$ cat src/rtl/lab5_rr_encoder_pkg.sv
// lab5_rr_encoder_pkg
// Shared constants, FSM state type and a one-hot helper for the 8-to-3
// round-robin request encoder.
package lab5_rr_encoder_pkg;

  localparam int N_REQ     = 8;
  localparam int CODE_BITS = 3;

  typedef enum logic {
    S_IDLE    = 1'b0,
    S_PRESENT = 1'b1
  } state_t;

  function automatic logic [N_REQ-1:0] onehot(input logic [CODE_BITS-1:0] idx);
    logic [N_REQ-1:0] v;
    v      = '0;
    v[idx] = 1'b1;
    return v;
  endfunction

endpackage

$ cat src/rtl/lab5_rr_encoder_if.sv
// lab5_rr_encoder_if
// Request/grant bundle between the request sources, the encoder and the
// consumer of the binary select.
//   req     : request pulses, any number of bits per cycle
//   ready   : consumer accepts code while valid is high
//   code    : granted index
//   valid   : code holds a granted index
//   pending : registered pending requests
//   overrun : one-cycle pulse, request hit an already pending bit
// master = encoder side, slave = source/consumer side.
interface lab5_rr_encoder_if import lab5_rr_encoder_pkg::*; ();

  logic [N_REQ-1:0]     req;
  logic                 ready;
  logic [CODE_BITS-1:0] code;
  logic                 valid;
  logic [N_REQ-1:0]     pending;
  logic                 overrun;

  modport master (
    input  req,
    input  ready,
    output code,
    output valid,
    output pending,
    output overrun
  );

  modport slave (
    output req,
    output ready,
    input  code,
    input  valid,
    input  pending,
    input  overrun
  );

endinterface

$ cat src/rtl/lab5_rr_encoder_pick.sv
// lab5_rr_pick
// Combinational selector. With RR=1 it returns the first set bit of
// pending scanning upward from ptr (wrapping 7 -> 0); with RR=0 it returns
// the lowest set bit and ignores ptr.
//   pending : candidate requests
//   ptr     : round-robin start position
//   sel     : selected index (meaningful only when any is high)
//   any     : at least one bit of pending is set
module lab5_rr_pick import lab5_rr_encoder_pkg::*; #(
  parameter bit RR = 1'b1
) (
  input  logic [N_REQ-1:0]     pending,
  input  logic [CODE_BITS-1:0] ptr,
  output logic [CODE_BITS-1:0] sel,
  output logic                 any
);

  logic [CODE_BITS-1:0] base;
  logic [2*N_REQ-1:0]   dbl;
  logic [N_REQ-1:0]     rot;
  logic [CODE_BITS-1:0] off;

  always_comb begin
    base = RR ? ptr : '0;
    // Rotate right by base: bit 0 of rot is pending[base].
    dbl  = {pending, pending} >> base;
    rot  = dbl[N_REQ-1:0];
    off  = '0;
    // Descending scan so the lowest set bit wins.
    for (int i = N_REQ - 1; i >= 0; i--) begin
      if (rot[i]) off = CODE_BITS'(i);
    end
    // 3-bit add wraps mod 8 for free.
    sel = base + off;
    any = |pending;
  end

endmodule

$ cat src/rtl/lab5_rr_encoder.sv
// lab5_rr_encoder
// Registered 8-to-3 request encoder. Request pulses accumulate in a
// pending register; one index at a time is presented on code/valid and
// removed from pending when the consumer accepts it.
//   clk : rising-edge clock
//   rst : synchronous active-high reset
//   bus : master side of lab5_rr_encoder_if (req/ready in,
//         code/valid/pending/overrun out, all outputs registered)
//
// state     | meaning
// ----------+----------------------------------------------
// S_IDLE    | nothing presented; latch a pick if pending != 0
// S_PRESENT | code/valid held until ready accepts it
module lab5_rr_encoder import lab5_rr_encoder_pkg::*; #(
  parameter int N      = N_REQ,
  parameter int CODE_W = CODE_BITS,
  parameter bit RR     = 1'b1
) (
  input  logic             clk,
  input  logic             rst,
  lab5_rr_encoder_if.master bus
);

  // The interface widths are fixed, so any other geometry is a build error.
  if (N != N_REQ || CODE_W != $clog2(N)) begin : g_param_check
    $error("lab5_rr_encoder supports only N=8, CODE_W=3");
  end

  state_t               state, state_next;
  logic [N_REQ-1:0]     pend_q;
  logic [CODE_BITS-1:0] code_q;
  logic [CODE_BITS-1:0] ptr_q;
  logic                 ovr_q;

  logic [CODE_BITS-1:0] sel;
  logic                 any;
  logic                 accept;
  logic                 latch;
  logic [N_REQ-1:0]     clr_mask;

  // Selection sees only the registered pending, never this cycle's req.
  lab5_rr_pick #(.RR(RR)) u_pick (
    .pending (pend_q),
    .ptr     (ptr_q),
    .sel     (sel),
    .any     (any)
  );

  always_comb begin
    accept   = (state == S_PRESENT) && bus.ready;
    clr_mask = accept ? onehot(code_q) : '0;
  end

  always_comb begin
    state_next = state;
    latch      = 1'b0;
    case (state)
      S_IDLE: begin
        if (any) begin
          state_next = S_PRESENT;
          latch      = 1'b1;
        end
      end
      S_PRESENT: begin
        if (bus.ready) state_next = S_IDLE;
      end
      default: state_next = S_IDLE;
    endcase
  end

  always_ff @(posedge clk) begin
    if (rst) begin
      state  <= S_IDLE;
      pend_q <= '0;
      code_q <= '0;
      ptr_q  <= '0;
      ovr_q  <= 1'b0;
    end else begin
      state  <= state_next;
      // Set wins over the accept clear on the same bit.
      pend_q <= (pend_q & ~clr_mask) | bus.req;
      if (latch)  code_q <= sel;
      if (accept) ptr_q  <= code_q + 3'd1;
      // A re-request on the bit being accepted is a fresh request, not an overrun.
      ovr_q  <= |(bus.req & pend_q & ~clr_mask);
    end
  end

  assign bus.code    = code_q;
  assign bus.valid   = (state == S_PRESENT);
  assign bus.pending = pend_q;
  assign bus.overrun = ovr_q;

endmodule

$ cat src/flat_wrapper.sv
// flat-port wrapper written by rule: the top's interface ports become plain ports
module lab5_rr_encoder_flat import lab5_rr_encoder_pkg::*;
#(
  parameter int N      = N_REQ,
  parameter int CODE_W = CODE_BITS,
  parameter bit RR     = 1'b1
)
  (clk, rst, bus_req, bus_ready, bus_code, bus_valid, bus_pending, bus_overrun);
  lab5_rr_encoder_if bus_i ();
  input  logic clk;
  input  logic rst;
  input wire logic [$bits(bus_i.req)-1:0] bus_req;
  input wire logic [$bits(bus_i.ready)-1:0] bus_ready;
  output wire logic [$bits(bus_i.code)-1:0] bus_code;
  output wire logic [$bits(bus_i.valid)-1:0] bus_valid;
  output wire logic [$bits(bus_i.pending)-1:0] bus_pending;
  output wire logic [$bits(bus_i.overrun)-1:0] bus_overrun;
  assign bus_i.req = bus_req;
  assign bus_i.ready = bus_ready;
  assign bus_code = bus_i.code;
  assign bus_valid = bus_i.valid;
  assign bus_pending = bus_i.pending;
  assign bus_overrun = bus_i.overrun;
  lab5_rr_encoder #(.N(N), .CODE_W(CODE_W), .RR(RR)) u_core (.clk(clk), .rst(rst), .bus(bus_i));
endmodule
$ cat config.mk
export PLATFORM = ihp-sg13g2
export DESIGN_NAME = lab5_rr_encoder_flat
export DESIGN_NICKNAME = d
export VERILOG_FILES = /design/src/rtl/lab5_rr_encoder_pkg.sv /design/src/rtl/lab5_rr_encoder_if.sv /design/src/rtl/lab5_rr_encoder_pick.sv /design/src/rtl/lab5_rr_encoder.sv /design/src/flat_wrapper.sv
export SDC_FILE = /design/constraint.sdc
export NUM_CORES = 1
export LEC_CHECK = 0
export BUFFER_PORTS_ARGS = -buffer_cell sg13g2_buf_2
export CAP_MARGIN = 15
export CORE_UTILIZATION = 45
export DETAILED_ROUTE_END_ITERATION = 7
export GPL_TIMING_DRIVEN = 1
export PLACE_DENSITY = 0.73
export SLEW_MARGIN = 20
export SYNTH_ARGS = -nofsm -noshare
export SYNTH_HDL_FRONTEND = slang
export SYNTH_SLANG_ARGS = --single-unit
$ cat constraint.sdc
create_clock -name clk -period 2.6 [get_ports clk]
set_clock_uncertainty 0.05 [all_clocks]
set_input_delay 0.26 -clock clk [delete_from_list [all_inputs] [get_ports clk]]
set_output_delay 0.26 -clock clk [all_outputs]
set_load 0.02 [all_outputs]
# [Word-level counts from Yosys, hierarchy flattened]
# Index checks and enable logic that the tools add are counted.
[word_totals] reg_bits=16 word_cells=35 inputBits=11
[op_classes] n_reduce_logical=4 n_bitwise=6 shift=1 n_mux=15 addsub=2 order_cmp=2
[ops] operator="8-bit bitwise AND" count=3
[ops] operator="3-bit two-way mux" count=8
[ops] operator="8-bit OR reduction" count=2
[ops] operator="16-bit by 3-bit >> shifter with 8-bit output" count=1
[ops] operator="8-bit two-way mux" count=1
[ops] operator="8-bit NOT" count=1
[ops] operator="8-bit OR" count=1
[ops] operator="3-bit by 4-bit < comparator with 1-bit output (second input constant)" count=1
[ops] operator="1-bit two-way mux" count=4
[ops] operator="3-bit by 1-bit adder with 3-bit output (second input constant)" count=1
[ops] operator="3-bit adder" count=1
[ops] operator="1-bit demux with 3-bit select" count=1
[ops] operator="3-bit by 1-bit greater-or-equal comparator with 1-bit output (second input constant)" count=1
[ops] operator="1-bit logical AND" count=2
[ops] operator="1-bit one-hot mux with 2 select lines" count=1
[ops] operator="1-bit NOT" count=1

# [Logic depth before layout (Yosys ltp)]
# Gate-level depths: netlist of run 1.
[depth] word_depth=10 ltp_mapped=10 depth_no_buf=8

# [Modules after synthesis]
# From an unflattened synthesis of run 1, not the netlist that was laid out.
[hier_totals] cells_unflattened=213 hier_area_um2=2870.3
[modules_own_cells] mod="lab5_rr_encoder" area_per_inst_um2=1484.2 seq_area_each_um2=783.8 n_inst=1 cells_each=95
[modules_own_cells] mod="lab5_rr_pick" area_per_inst_um2=1386.1 seq_area_each_um2=0.0 n_inst=1 cells_each=118

# [Worst setup path after synthesis of run 1]
# No wires, ideal clock.
[synth_timing] path_kind="reg-to-reg" from="reg u_core.ptr_q[2]" to="reg u_core.code_q[2] (netlist: u_core.bus.code[2])" setup_time_ps=125 synth_period_minus_slack_ps=1453 path_slack_ps=1147 arrival_ps=1278 n_path_buf=1 path_stages_with_launch=10 path_cell_list="dfrbpq_1 buf_16 mux4_1 mux2_1 or2_1 nand3b_1 a21oi_2 a22oi_1 nor4_1 nor3_1"
[synth_between] elab_chain_cells=10
[synth_rtl] item="from (decl)" line="lab5_rr_encoder.sv:32" text="logic [CODE_BITS-1:0] ptr_q;"
[synth_rtl] item="from (signal assigned)" line="lab5_rr_encoder.sv:83" text="if (accept) ptr_q <= code_q + 3'd1;"
[synth_rtl] item="16-bit by 3-bit >> shifter with 8-bit output" line="lab5_rr_encoder_pick.sv:26" text="dbl = {pending, pending} >> base;"
[synth_rtl] item="3-bit two-way mux (8 in series)" line="lab5_rr_encoder_pick.sv:31" text="if (rot[i]) off = CODE_BITS'(i);"
[synth_rtl] item="3-bit adder (*)" line="lab5_rr_encoder_pick.sv:34" text="sel = base + off;"
[synth_rtl] item="to (signal assigned)" line="lab5_rr_encoder.sv:82" text="if (latch) code_q <= sel;"
[synth_rtl] item="to (decl)" line="lab5_rr_encoder.sv:31" text="logic [CODE_BITS-1:0] code_q;"
# Mark *: on every way between the ends. The rest lies on a longest branch, timed or not.
# A chain may end at the register's enable or synchronous reset.

# [Worst setup path in the final report of run 1]
[layout_timing] from="reg u_core.ptr_q[1]" to="reg u_core.code_q[2] (netlist: u_core.bus.code[2])"
# Same word-level chain as after synthesis.

==> metrics.md, run 1 <==
| Metric | Value |
|---|---|
| Seq cells post-synth | `16` |
| Drt first-iter violations | `between 70 and 80` |
| IO Pins | `24` |
| Die Wd | `approximately 110 microns` |
| LEAKAGE | `around 0.17 uW` |
| Slew Limit Fails | `0` |
| Top-count cell post-synth | `nor2_1` |
| Vias per inst | `around 6` |
| Synth warnings | `1` |
| Final Critical Period | `around 1800 ps` |
| Post-layout power | `671.3 uW` |
| Worst-Skew Late Latency | `around 180 ps` |
| WL final | `4431 microns` |
| Chip height | `roughly 110 microns` |
| CTS clk-pin slew, worst paths | `~40 ps` |
| Largest cells by area after synthesis | `dfrbpq_1, mux4_1, mux2_1` |
| Status | `complete, no violations` |
| Simple-Gate Fraction of Synth Area | `0.2375` |
| Hold Vio Cnt, Final | `0` |
| Post-synth top area cell | `dfrbpq_1` |
| Internal reg-to-reg setup slack | `between 800 and 900 ps` |
| Row Count | `19` |
| Synth cell count leaders | `nor2_1, a21oi_1, dfrbpq_1, inv_1, o21ai_1` |
| Crit Path Max Fanout | `8` |
| Post-synth top area share | `0.3186` |
| Nature of the critical path startpoint | `flop` |
| Share of layout cells above drive strength 1 | `0.1650` |
| Max-fanout violation count | `0` |
| Xor/xnor share of the synthesized area | `0.02950` |
| Clk buf depth | `2` |
| Pwr/cell area | `246.0 mW/mm^2` |
| Critical path class | `flop to flop` |
| Post-synthesis sequential area ratio | `0.3186` |
| Post-Syn Area per Cell | `between 15 and 20 sq um` |
| Worst slew margin | `0.8800` |
| TritonRoute pass-1 iters | `4` |
| WHS | `about 180 ps` |
| Reg2reg path depth | `9` |
| Largest family of logic cells by synthesized area | `simple AND/OR/NAND/NOR gates` |
| Source of the critical timing path | `u_core.ptr_q[1]` |
| Critical hold path startpoint | `rst` |
| H-tree depth | `2` |
| Initial cell density of the core | `0.4665` |
| Total congestion overflow | `0` |
| Post-cts gate resize count | `0` |
| Compound-gate portion of the synthesized area | `0.1290` |
| First-pass GRT wire length | `between 7000 and 8000 microns` |
| Critical Path Sink Type | `flop` |
| Top FF cell, synth | `dfrbpq_1` |
| Die area | `between 0.01 and 0.015 sq mm` |
| Setup tns final | `0 ps` |
| HP Class | `input port to flop` |
| Final Net Count | `213` |
| Final antenna-violating net count | `0` |
| DR DRC count | `0` |
| Yosys cell types | `31` |
| GPL Wtd Cong | `0.5264` |
| Vias in the first global route | `about 1,200` |
| R2r startpoint | `u_core.ptr_q[1]` |
| Post-layout util | `0.5174` |
| Area grow syn2layout | `10.91%` |
| TAP cells | `0` |
| Routed WL per cell | `about 22 microns` |
| Port Buffers | `23` |
| HPWL after DPL | `approximately 3600 microns` |
| Clock sinks | `16` |
| Num CTS Buffers | `5` |
| Final period utilization | `0.6847` |
| CTS root buf | `buf_4` |
| Core Area | `roughly 0.0053 sq mm` |
| Pin count of the biggest net entering global routing | `9` |
| Placed instance area | `0.002656 sq mm` |
| Multiplexer share of the synthesized area | `0.1829` |
| Hold-fix buffers, CTS | `0` |
| CTS tree | `done` |
| RSZ-0062 raised after global routing | `no` |
| Total global routing track utilization | `0.05410` |
| Total of max-cap violations | `0` |
| Actual slew at the worst max-slew pin | `300.9 ps` |
| Final Instance Area | `~0.0027 sq mm` |
| # Post-CTS Setup Buffers | `0` |
| Netlist Area Pre-Place | `0.002460 sq mm` |
| Antenna violations before repair | `0` |
| Post-synthesis cell count | `about 160` |
| Fmax | `~560 MHz` |
| Data required, critical path | `2610 ps` |
| Via count | `between 1,000 and 1,500` |
| Number of setup violations in the final report | `0` |
| N_diodes | `0` |
| Peak supply drop | `around 2.7 mV` |
| Hold path cells | `2` |
| WP data arrival | `1800 ps` |
[power breakdown]
part	internal [uW]	switching (uW)
registers	356	23.8
clock network	70.4	57.4
logic	81.0	83.0
total	507	164
[critical path: stages, from the launching register on]
cell and delay [ps]:
dfrbpq_1 260, buf_1 240, mux2_1 240, mux2_1 150
mux2_1 120, or2_1 120, nor3_1 130, xnor2_1 130
and4_1 190, nor3_1 40
[flip-flops by register name, indices dropped and copies added, names as in the netlist]
signal / count
u_core.bus.overrun: 1
u_core.ptr_q: 3
u_core.bus.valid: 1
u_core.bus.code: 3
u_core.bus.pending: 8
[cells in the final DEF, fill, tap and decap left out, drive strengths merged]
cell / instances
nand2b: 4
nor3: 6
and2: 4
or3: 2
or2: 5
a22oi: 2
buf: 35
a21oi: 17
nand3b: 6
inv: 13
nor2b: 2
nor2: 18
dfrbpq: 16
nor4: 5
xor2: 1
xnor2: 4
mux4: 6
o21ai: 12
and4: 2
a221oi: 1
nand3: 2
nand2: 8
tiehi: 16
a21o: 1
mux2: 12
[layout make-up]
type | count | area (sq um)
Sequential cell | 16 | 783.8
Timing Repair Buffer | 30 | 259.5
Inverter | 13 | 72.58
Tie cell | 16 | 116.1
Multi-Input combinational cell | 120 | 1424
Fill cell | 318 | 2546
Clock buffer | 5 | 72.58
[cell families (layout without fill, tap and decap cells)]
kind of cell | after synthesis | count (layout)
flops | 16 | 16
other cells | 1 | 16
compound gates | 33 | 33
xor+xnor | 5 | 5
mux | 18 | 18
simple gates | 64 | 64
buf+inv | 19 | 48
[path summary, 6_finish.rpt]
check,end
max,u_core.bus.code[2]
min,u_core.bus.pending[3]
max reg2reg,u_core.bus.code[2]
min reg2reg,u_core.bus.valid
[per-stage QoR]
stage / setup WS (ps) / std cells
2_1_floorplan: 1147 / 171
3_3_place_gp: 886.7 / 195
3_5_place_dp: 832.6 / 195
4_1_cts: 816.3 / 200
5_1_grt: 692.9 / 200
6_report: 819.8 / 200
[metal layers]
| layer | global-route usage | up-vias | wire, microns |
|---|---|---|---|
| Metal5 | 0 | - | 0 |
| Metal4 | 0.001213 | 0 | 168 |
| Metal3 | 0.07190 | 31 | 1695 |
| Metal2 | 0.1552 | 542 | 2567 |
| Metal1 | - | 643 | - |
No activity file was read; power rests on OpenSTA's default activity.
==> inputs of run 2 (changes only) <==
Settings changed: ABC_AREA set to 1, PLACE_DENSITY 0.73 to 0.76.
Clock period 2.6 ns to 1.4 ns, I/O delays scaled along.
==> run 2 against run 1 <==
The flow now finishes with violations (setup timing). Final cell count grew 35%. Via count is 16% higher. Utilization increased by 9.6 points. Critical endpoint unchanged. Total power grew 100%. Largest cell class unchanged. Flip-flop and latch count unchanged. Sequential power up 83%. Register-to-register slack got worse by 930 ps. Maximum frequency is 18% higher. Clock-buffer cell count did not move. Global-route usage rose by 0.86 points.
==> metrics.md, run 2 <==
| Metric | Value |
|---|---|
| Post-synthesis sequential area ratio | `0.3338 (was 0.3186)` |
| Nature of the critical path startpoint | `flop (unchanged)` |
| Max FFs per register | `8 (unchanged)` |
| Post-synthesis cell count | `200 (was 156)` |
| Post-Syn Area per Cell | `11.74 sq um (was 15.77 sq um)` |
| Largest family of logic cells by synthesized area | `simple AND/OR/NAND/NOR gates (unchanged)` |
| TAP cells | `0 (unchanged)` |
| Most frequent cells in the layout | `nand2_1, inv_1, buf_2 (was buf_2, nor2_1, a21oi_1, dfrbpq_1, tiehi)` |
| Largest cells by area after synthesis | `dfrbpq_1, nand2_1, nand3_1 (was dfrbpq_1, mux4_1, mux2_1)` |
| IO Pins | `24 (unchanged)` |
| CTS tree | `done (unchanged)` |
| Top-count cell post-synth | `nand2_1 (was nor2_1)` |
| Pwr/cell area | `449.7 mW/mm^2 (was 246.0 mW/mm^2)` |
| Area grow syn2layout | `27.20% (was 10.91%)` |
| Share of layout cells above drive strength 1 | `0.2342 (was 0.1650)` |
| Final period utilization | `1.076 (was 0.6847)` |
| TritonRoute pass-1 iters | `4 (unchanged)` |
| Total congestion overflow | `0 (unchanged)` |
| Final antenna-violating net count | `0 (unchanged)` |
| N_diodes | `0 (unchanged)` |
| Worst path slowest cell | `dfrbpq_2 (was dfrbpq_1)` |
| H-tree depth | `2 (unchanged)` |
| Seq cells post-synth | `16 (unchanged)` |
| Crit path max-delay family | `simple AND/OR/NAND/NOR gates (was multiplexers)` |
| Total of max-cap violations | `0 (unchanged)` |
| Actual slew at the worst max-slew pin | `240.8 ps (was 300.9 ps)` |
| WHS | `79.97 ps (was 180.1 ps)` |
| Port Buffers | `23 (unchanged)` |
| Yosys cell types | `27 (was 31)` |
| Number of setup violations in the final report | `2 (was 0)` |
| Initial cell density of the core | `0.4825 (was 0.4665)` |
| Buffer and inverter count on the worst path | `2 (was 1)` |
| CTS root buf | `buf_4 (unchanged)` |
| Failing checks | `setup timing` |
| Fmax | `663.8 MHz (was 561.7 MHz)` |
| CP Cell Sequence | `buf_8 -> nand2_2 -> nand3_1 -> nand2_2 -> nand2_1 -> and2_2 -> nor2_2 -> buf_1 -> nand4_1 -> xnor2_1 -> nand2b_2 -> nor2b_2 -> nor2b_2 (was buf_1 -> mux2_1 -> mux2_1 -> mux2_1 -> or2_1 -> nor3_1 -> xnor2_1 -> and4_1 -> nor3_1)` |
| Total global routing track utilization | `0.06266 (was 0.05410)` |
| Clock sinks | `16 (unchanged)` |
| Core Area | `0.004866 sq mm (was 0.005274 sq mm)` |
| Filler cells | `292 (was 318)` |
| Critical path class | `flop to flop (unchanged)` |
| WL final | `4810 microns (was 4431 microns)` |
| Final Instance Area | `0.002987 sq mm (was 0.002729 sq mm)` |
| RSZ-0062 raised after global routing | `yes (was no)` |
| Row Count | `18 (was 19)` |
| Via count | `1,408 (was 1,216)` |
| Crit Path Max Fanout | `6 (was 8)` |
| Worst-Skew Late Latency | `190 ps (was 180 ps)` |
| Num CTS Buffers | `5 (unchanged)` |
| Placed instance area | `0.002841 sq mm (was 0.002656 sq mm)` |
| Post-synth top area share | `0.3338 (was 0.3186)` |
| Routed WL per cell | `17.88 microns (was 22.16 microns)` |
| Multiplexer share of the synthesized area | `0 (was 0.1829)` |
| First-pass GRT wire length | `7797 microns (was 7272 microns)` |
| DR DRC count | `0 (unchanged)` |
| Top FF cell, synth | `dfrbpq_1 (unchanged)` |
| Most common cell after layout, fill and taps aside | `nand2_1 (was buf_2)` |
| Data required, critical path | `1420 ps (was 2610 ps)` |
| Max-fanout violation count | `0 (unchanged)` |
| Worst slew margin | `0.9039 (was 0.8800)` |
| Antenna violations before repair | `0 (unchanged)` |
| WP data arrival | `1530 ps (was 1800 ps)` |
| Slowest cell delay on critical path | `220 ps (was 260 ps)` |
| Xor/xnor share of the synthesized area | `0.02473 (was 0.02950)` |
| Pin count of the biggest net entering global routing | `9 (unchanged)` |
| HPWL after DPL | `3894 microns (was 3574 microns)` |
| Synth warnings | `1 (unchanged)` |
| Drt first-iter violations | `78 (unchanged)` |
| Slew Limit Fails | `0 (unchanged)` |
| Peak supply drop | `5.821 mV (was 2.689 mV)` |
| Status | `finished, violations left (was complete, no violations)` |
| Setup tns final | `-190.7 ps (was 0 ps)` |
| Vias in the first global route | `1,348 (was 1,192)` |
| Worst Setup Slack post-DPL | `-119.2 ps (was 832.6 ps)` |
| Final worst slack | `-106.4 ps (was 819.8 ps)` |
| Compound-gate portion of the synthesized area | `0.1260 (was 0.1290)` |
| Die area | `0.01150 sq mm (was 0.01187 sq mm)` |
| Post-synth top area cell | `dfrbpq_1 (unchanged)` |
| Vias per inst | `5.234 (was 6.080)` |
| Post-layout util | `0.6137 (was 0.5174)` |
| CTS clk-pin slew, worst paths | `40 ps (about the same)` |
| GPL Wtd Cong | `0.4892 (was 0.5264)` |
| Chip height | `107.2 microns (was 108.9 microns)` |
| HP Class | `input port to flop (unchanged)` |
| Hold Vio Cnt, Final | `0 (unchanged)` |
| Die Wd | `107.2 microns (was 108.9 microns)` |
| Simple-Gate Fraction of Synth Area | `0.4119 (was 0.2375)` |
| LEAKAGE | `0.1288 uW (was 0.1697 uW)` |
| Critical Path Sink Type | `flop (unchanged)` |
| Final Net Count | `282 (was 213)` |
| Final Critical Period | `1506 ps (was 1780 ps)` |
| Synth cell count leaders | `nand2_1, inv_1, nand3_1, a21oi_1 (was nor2_1, a21oi_1, dfrbpq_1, inv_1, o21ai_1)` |
| Clk buf depth | `2 (unchanged)` |
| Netlist Area Pre-Place | `0.002348 sq mm (was 0.002460 sq mm)` |
[run 2: cell types whose count changed in the layout (fill, tap and decap cells not counted), moves of 10 or more]
cell,delta
nand3_1,+22
mux2_1,-10
inv_1,+15
buf_1,+18
nand2_2,+18
nand2_1,+27
[run 2: worst register-to-register path: stages, from the launching register on]
cell and delay (ps):
dfrbpq_2 220, buf_8 100, nand2_2 40, nand3_1 110
nand2_2 60, nand2_1 50, and2_2 100, nor2_2 70
buf_1 80, nand4_1 130, xnor2_1 140, nand2b_2 120
nor2b_2 80, nor2b_2 40
[run 2: path summary, 6_finish.rpt]
kind,cells past startpoint,slack (ps),to,from
setup / recovery,13,-110,u_core.bus.code[2],u_core.ptr_q[0]
hold / removal,2,80,u_core.ptr_q[2],rst
setup reg to reg,13,-110,u_core.bus.code[2],u_core.ptr_q[0]
hold reg to reg,2,280,u_core.bus.valid,u_core.bus.valid
[run 2: repair_timing]
action / 4_1_cts / 5_1_grt
cloned: 0 / 0
gates resized for setup: 4 / 10
hold buffers: 0 / 0
setup buffers: 1 / 1
pin swaps: 7 / 11
setup endpoints to repair: 3 / 3
[run 2: area by class of cell]
class | count | area [sq um] | area share
Clock buffer | 5 | 72.58 | 0.02430
Inverter | 29 | 165.1 | 0.05529
Multi-Input combinational cell | 149 | 1359 | 0.4550
Sequential cell | 16 | 785.6 | 0.2631
Timing Repair Buffer | 54 | 488.1 | 0.1634
Tie cell | 16 | 116.1 | 0.03888
[run 2: where the power goes]
part / switching [uW] / internal [uW]
sequential: 30.2 / 664
clock: 106 / 131
combinational: 229 / 184
[run 2: logic make-up after synthesis]
family                 count (synthesis)
XOR/XNOR                               4
buffers and inverters                 34
other                                  1
flip-flops                            16
AO/OA/AOI/OAI                         31
AND/OR/NAND/NOR                      114
[run 2: metrics by stage]
stage,total power (uW),std cells
2_1_floorplan,955.8,215
3_3_place_gp,1077,262
3_5_place_dp,1083,262
4_1_cts,1328,268
5_1_grt,1426,269
6_report,1343,269
[run 2: metal layers]
metal	wire, microns	track usage
Metal2	2810	0.1708
Metal3	1915	0.08988
Metal4	84	0
Metal5	0	0
